<file path="config.mk">
export PLATFORM = asap7
export DESIGN_NAME = resource_arbiter_if
export DESIGN_NICKNAME = d
export VERILOG_FILES = /design/src/rtl/resource_arbiter_if.sv
export SDC_FILE = /design/constraint.sdc
export NUM_CORES = 1
export LEC_CHECK = 0
export BUFFER_PORTS_ARGS = -buffer_cell BUFx2_ASAP7_75t_R
export CAP_MARGIN = 40
export CORE_UTILIZATION = 40
export CORNER = BC
export DETAILED_ROUTE_END_ITERATION = 12
export PLACE_DENSITY_LB_ADDON = 0.25
export SYNTH_ARGS = -nofsm -noshare
export SYNTH_HDL_FRONTEND = slang
export SYNTH_SLANG_ARGS = --single-unit
</file>
<file path="constraint.sdc">
# times in ps, capacitances in fF
create_clock -name clk -period 320 [get_ports clk]
set_clock_uncertainty 10 [all_clocks]
set_input_delay 48 -clock clk [delete_from_list [all_inputs] [get_ports clk]]
set_output_delay 48 -clock clk [all_outputs]
set_load 0.5 [all_outputs]
</file>
<file path="src/rtl/resource_arbiter_if.sv">
// resource_arbiter_if: queues validated pipeline words, arbitrates for a shared
// resource, drives each word to it and returns the result after a fixed latency.
module resource_arbiter_if #(
  parameter int unsigned DATA_W   = 32,
  parameter int unsigned DEPTH    = 4,
  parameter int unsigned RES_LAT  = 2,
  parameter int unsigned GRANT_TO = 15
) (
  input  logic              clk,
  input  logic              reset,
  input  logic              flush,
  input  logic [DATA_W-1:0] in_data,
  input  logic              in_valid,
  output logic              stall_out,
  output logic              arbiter_req,
  input  logic              arbiter_grant,
  output logic [DATA_W-1:0] resource_input,
  input  logic [DATA_W-1:0] resource_output,
  output logic [DATA_W-1:0] result,
  output logic              result_valid,
  output logic              timeout_err,
  output logic              overflow
);

  localparam int unsigned PTR_W = $clog2(DEPTH);
  localparam int unsigned CNT_W = PTR_W + 1;
  localparam int unsigned LAT_W = $clog2(RES_LAT + 1);
  localparam int unsigned TO_W  = $clog2(GRANT_TO + 1);

  typedef enum logic [1:0] {
    S_IDLE = 2'd0,
    S_REQ  = 2'd1,
    S_WAIT = 2'd2
  } state_t;

  state_t            state;
  logic [DATA_W-1:0] mem [DEPTH];
  logic [PTR_W-1:0]  rd_ptr;
  logic [PTR_W-1:0]  wr_ptr;
  logic [CNT_W-1:0]  count;
  logic [LAT_W-1:0]  lat_cnt;
  logic [TO_W-1:0]   to_cnt;

  logic              full_c;
  logic              pop_c;
  logic              push_c;
  logic              to_hit_c;
  logic [CNT_W-1:0]  count_next_c;
  logic [DATA_W-1:0] head_next_c;

  // Queue control: pops only happen in REQ (grant or timeout drop).
  always_comb begin
    full_c       = (count == CNT_W'(DEPTH));
    to_hit_c     = (to_cnt == TO_W'(GRANT_TO - 1));
    pop_c        = (state == S_REQ) && (arbiter_grant || to_hit_c);
    push_c       = in_valid && !flush && (!full_c || pop_c);
    count_next_c = count + CNT_W'(push_c) - CNT_W'(pop_c);
    // Head after this cycle's update, used only in non-popping states;
    // an empty queue receiving a push exposes the incoming word directly.
    head_next_c  = (count == '0) ? in_data : mem[rd_ptr];
  end

  // One entry of slack covers the upstream one-cycle stall reaction.
  assign stall_out = (count >= CNT_W'(DEPTH - 1));

  // FIFO storage; contents need no reset since pointers gate visibility.
  always_ff @(posedge clk) begin
    if (push_c && !reset) begin
      mem[wr_ptr] <= in_data;
    end
  end

  // FIFO pointers and occupancy.
  always_ff @(posedge clk) begin
    if (reset || flush) begin
      rd_ptr <= '0;
      wr_ptr <= '0;
      count  <= '0;
    end else begin
      if (push_c) wr_ptr <= wr_ptr + PTR_W'(1);
      if (pop_c)  rd_ptr <= rd_ptr + PTR_W'(1);
      count <= count_next_c;
    end
  end

  // Sticky drop flag; survives flush, cleared only by reset.
  always_ff @(posedge clk) begin
    if (reset) begin
      overflow <= 1'b0;
    end else if (!flush && in_valid && full_c && !pop_c) begin
      overflow <= 1'b1;
    end
  end

  // Request/grant/latency sequencer with registered outputs.
  always_ff @(posedge clk) begin
    if (reset || flush) begin
      state          <= S_IDLE;
      arbiter_req    <= 1'b0;
      resource_input <= '0;
      result         <= '0;
      result_valid   <= 1'b0;
      timeout_err    <= 1'b0;
      lat_cnt        <= '0;
      to_cnt         <= '0;
    end else begin
      result_valid <= 1'b0;
      timeout_err  <= 1'b0;
      case (state)
        S_IDLE: begin
          if (count != '0) begin
            state          <= S_REQ;
            arbiter_req    <= 1'b1;
            resource_input <= mem[rd_ptr];
            to_cnt         <= '0;
          end
        end
        S_REQ: begin
          if (arbiter_grant) begin
            state       <= S_WAIT;
            arbiter_req <= 1'b0;
            lat_cnt     <= '0;
          end else if (to_hit_c) begin
            state       <= S_IDLE;
            arbiter_req <= 1'b0;
            timeout_err <= 1'b1;
            to_cnt      <= '0;
          end else begin
            to_cnt <= to_cnt + TO_W'(1);
          end
        end
        S_WAIT: begin
          if (lat_cnt == LAT_W'(RES_LAT - 1)) begin
            result       <= resource_output;
            result_valid <= 1'b1;
            lat_cnt      <= '0;
            if (count_next_c != '0) begin
              state          <= S_REQ;
              arbiter_req    <= 1'b1;
              resource_input <= head_next_c;
              to_cnt         <= '0;
            end else begin
              state <= S_IDLE;
            end
          end else begin
            lat_cnt <= lat_cnt + LAT_W'(1);
          end
        end
        default: begin
          state       <= S_IDLE;
          arbiter_req <= 1'b0;
        end
      endcase
    end
  end

endmodule

</file>
==> results.py <==
metrics = {
    "route": {
        "wl_m4_um": 348,
        "avgRoutedWirePerCell_um": 2.07,
        "first_iter_violations": 233,
        "vias": 10900,
        "viasPerCell": 6.86,
        "drt-total-wl_um": 3280,
        "wl_m3_um": 1470,
        "drc": 0,
        "ant_nets": 0,
        "dr.pass1.iters": 4,
        "drt-m2-wl_um": 1370,
    },
    "hold_path": {
        "hold_path.startpoint": "resource_output[30]",
        "min_path_type": "input pin to register",
        "hold_path_depth": 4,
        "hold_end": "result[30]",
    },
    "placement": {
        "placed_cells": 1397,
        "hpwl_um": 1930,
        "numPortBuffers": 137,
        "place_area_um2": 156,
        "globalplace.congestion": 0.541,
    },
    "setup_path": {
        "r2r-start": "to_cnt[1]",
        "cp_slowest_stage_delay_ps": 43,
        "crit_type": "register to register",
        "path_cells": "OR3x1 -> OR4x1 -> AO21x1 -> NAND3x1 -> FAx1 -> XNOR2x2 -> XNOR2x2 -> AND3x2 -> AOI21x1 -> BUFx3 -> BUFx6f -> BUFx6f -> NOR2x1 -> OA21x2",
        "worst_ep_arrival_time_ps": 386,
        "r2r-end": "resource_input[18]",
        "regToRegSetupSlack_ps": -11,
        "cp_data_required_time_ps": 375,
        "slowest_stage": "DFFHQNx2",
        "cp-end-kind": "register",
        "crit_path_max_fanout": 5,
        "rr_worst_depth": 14,
        "crit_path_start_kind": "register",
    },
    "sta": {
        "period_needed_ps": 331,
        "whs_ps": 4.09,
        "fin_tns_setup_ps": -277,
        "hold_viol_final": 0,
        "rsz0062_at_grt": "yes",
        "worst_slack_ps": -11.2,
        "tightest_slew_ps": 158,
        "setup_violations": 34,
        "period_share_pct": 104,
        "slew_viol_final": 0,
        "timing.fmax_mhz": 3020,
        "slew_headroom_pct": 50.5,
    },
    "global_route": {
        "grt_usage_pct": 8.92,
        "grt_pass1_vias": 10200,
        "grt_max_degree": 65,
        "grt_pass1_wl_um": 5090,
        "overflow": 0,
    },
    "synthesis": {
        "yosysWarnings": 1,
        "synthXorXnorAreaFrac_pct": 0.449,
        "syn_inst": 1161,
        "synth_comb_area_leader": "simple AND/OR/NAND/NOR gates",
        "yosys.area_share.simple_pct": 24.0,
        "ys.flop_type": "DFFHQNx1",
        "synth_nets": 1231,
        "synth_compound_area_share_pct": 22.4,
        "synthAdderAreaFrac_pct": 0.143,
        "ys_ff_latch": 213,
        "synth_cell_type_count": 29,
        "synth_area_um2": 143,
        "synth_seq_area_share_pct": 43.4,
        "avgSynthCellArea_um2": 0.123,
        "postSynth.asyncResetShare_pct": 0,
    },
    "power": {
        "pwr-share-seq_pct": 49.2,
        "p_comb_share_pct": 16.4,
        "p_total_mw": 2.48,
        "pwr-share-clk_pct": 34.4,
        "p_switching_mw": 0.591,
        "p_leak_nw": 116,
        "sw_frac_of_total_pct": 23.8,
        "internal_power_mw": 1.89,
        "irDropWorstVdd_v": 0.00366,
        "powerDensity_nw_per_um2": 14200,
    },
    "floorplan": {
        "initial_core_util_pct": 40.7,
        "die-area_um2": 437,
        "ios": 138,
        "dieHeight_um": 20.9,
        "rows": 69,
        "die_x_um": 20.9,
        "core_area_um2": 351,
    },
    "finish": {
        "drive_above_1_share_pct": 37.9,
        "antenna_cells": 0,
        "fillCellCount": 1823,
        "fin_area_um2": 174,
        "nNetsFinal": 1503,
        "layout.cells.non_filler": 1587,
        "area_delta_synth_final_pct": 21.8,
    },
    "cts": {
        "cts_made_buffers": 26,
        "cts_tree": "built",
        "clk_path_buf_depth": 3,
        "htree_levels": 1,
        "cts_root_buf": "BUFx4",
        "clk_pin_slew_ps": 15,
        "cts_sinks": 213,
        "clk_latency_ps": 76,
    },
    "outcome": {
        "violations": "setup timing",
        "status": "finished with violations",
    },
    "job": {
        "cap_violations": 0,
    },
}
sequential cells by signal (all words and copies together) (netlist names), named ones only:
register / cells
mem: 128
resource_input: 32
result: 32
to_cnt: 4
count: 3
lat_cnt: 2
rd_ptr: 2
state: 2
wr_ptr: 2
arbiter_req: 1
overflow: 1
result_valid: 1
timeout_err: 1
repair_timing:
item,CTS,global route
setup buffers,4,3
hold endpoints to repair,164,1
gates resized for setup,24,4
pin swaps,20,7
cloned,4,1
hold buffers,133,1
setup endpoints to repair,30,34
critical path, delay by kind of cell, from the launching register on:
family / cells / cell delay, ps
buffers and inverters: 3 / 53
xor gates and xnor gates: 2 / 45
AOI/OAI and AO/OA: 3 / 45
adders and majority gates: 1 / 19
and+or+nand+nor: 5 / 100
DFF: 1 / 43
power by group through the flow:
stage,logic (mW),clock network [mW],registers [mW]
2_1_floorplan,0.302,0,1.25
3_3_place_gp,0.356,0,1.25
3_5_place_dp,0.357,0,1.25
4_1_cts,0.405,0.861,1.22
5_1_grt,0.426,0.894,1.22
6_report,0.407,0.853,1.22
cell families (layout without fill, tap and decap cells):
family,Yosys count,after routing
flops,213,213
fa+ha+maj,1,1
compound gates,320,320
simple gates,379,379
xor+xnor,4,4
buf+inv,244,532
worst max-delay path by stage:
stage                     startpoint  cells after the start                  to
after global placement     to_cnt[1]                     13  resource_input[12]
after CTS                  to_cnt[1]                     14   resource_input[6]
final                      to_cnt[1]                     14  resource_input[18]
after global routing       to_cnt[1]                     14  resource_input[30]
after detailed placement   to_cnt[1]                     13  resource_input[11]
after floorplan            to_cnt[1]                     13  resource_input[12]
cells in the final DEF, fill, tap and decap left out, types with 2 or more instances in the layout:
master,instances
OR5x1,31
OAI21x1,2
INVx1,152
AO21x1,170
AND3x2,5
NOR2x1,168
BUFx3,39
OA21x2,41
OR3x1,43
BUFx4f,4
BUFx2,283
AND3x1,38
OR4x1,4
DFFHQNx1,211
BUFx12f,2
AO32x1,2
BUFx4,3
XNOR2x2,4
AND4x1,2
BUFx8,23
AND2x2,12
AOI21x1,4
BUFx6f,23
NAND2x1,69
NOR2x2,2
OA211x2,97
area by class of cell:
| cell class | count | area, um2 | area share [%] |
|---|---|---|---|
| Tap cell | 138 | 4.02 | 2.31 |
| Clock inverter | 1 | 0.321 | 0.184 |
| Clock buffer | 43 | 6.27 | 3.60 |
| Inverter | 152 | 6.65 | 3.82 |
| Timing Repair Buffer | 336 | 27.1 | 15.6 |
| Multi-Input combinational cell | 704 | 67.6 | 38.8 |
| Sequential cell | 213 | 62.2 | 35.7 |
per-stage QoR:
step	util (%)	setup slack [ps]
after floorplan	-	-15.4
after global placement	44.3	-8.76
after detailed placement	44.3	-10.8
after CTS	49.4	-9.33
after global routing	49.6	-20.2
final	49.6	-11.2
metal layers:
layer  part of all wire, %  track usage, %  up-vias
M7                       0               0        -
M6                       0               0        0
M5                     3.0            1.94        0
M4                      11            2.75      102
M3                      45            17.1      586
M2                      42            21.8     5789
M1                       -               -     4413
synth_stat cells, types with 3 or more instances:
master	n	area share, %
AND3x1	43	2.6
DFFHQNx1	213	43
OR3x1	43	2.6
AND2x2	13	0.80
BUFx4f	3	0.24
AOI21x1	4	0.33
NOR2x1	170	10
BUFx2	80	4.1
OR4x1	4	0.29
XNOR2x2	4	0.45
BUFx3	7	0.43
OA21x2	41	2.9
OA211x2	97	7.9
AO21x1	170	10
INVx1	152	4.6
OR5x1	31	2.5
NAND2x1	70	4.3
No activity file was read; power rests on OpenSTA's default activity.
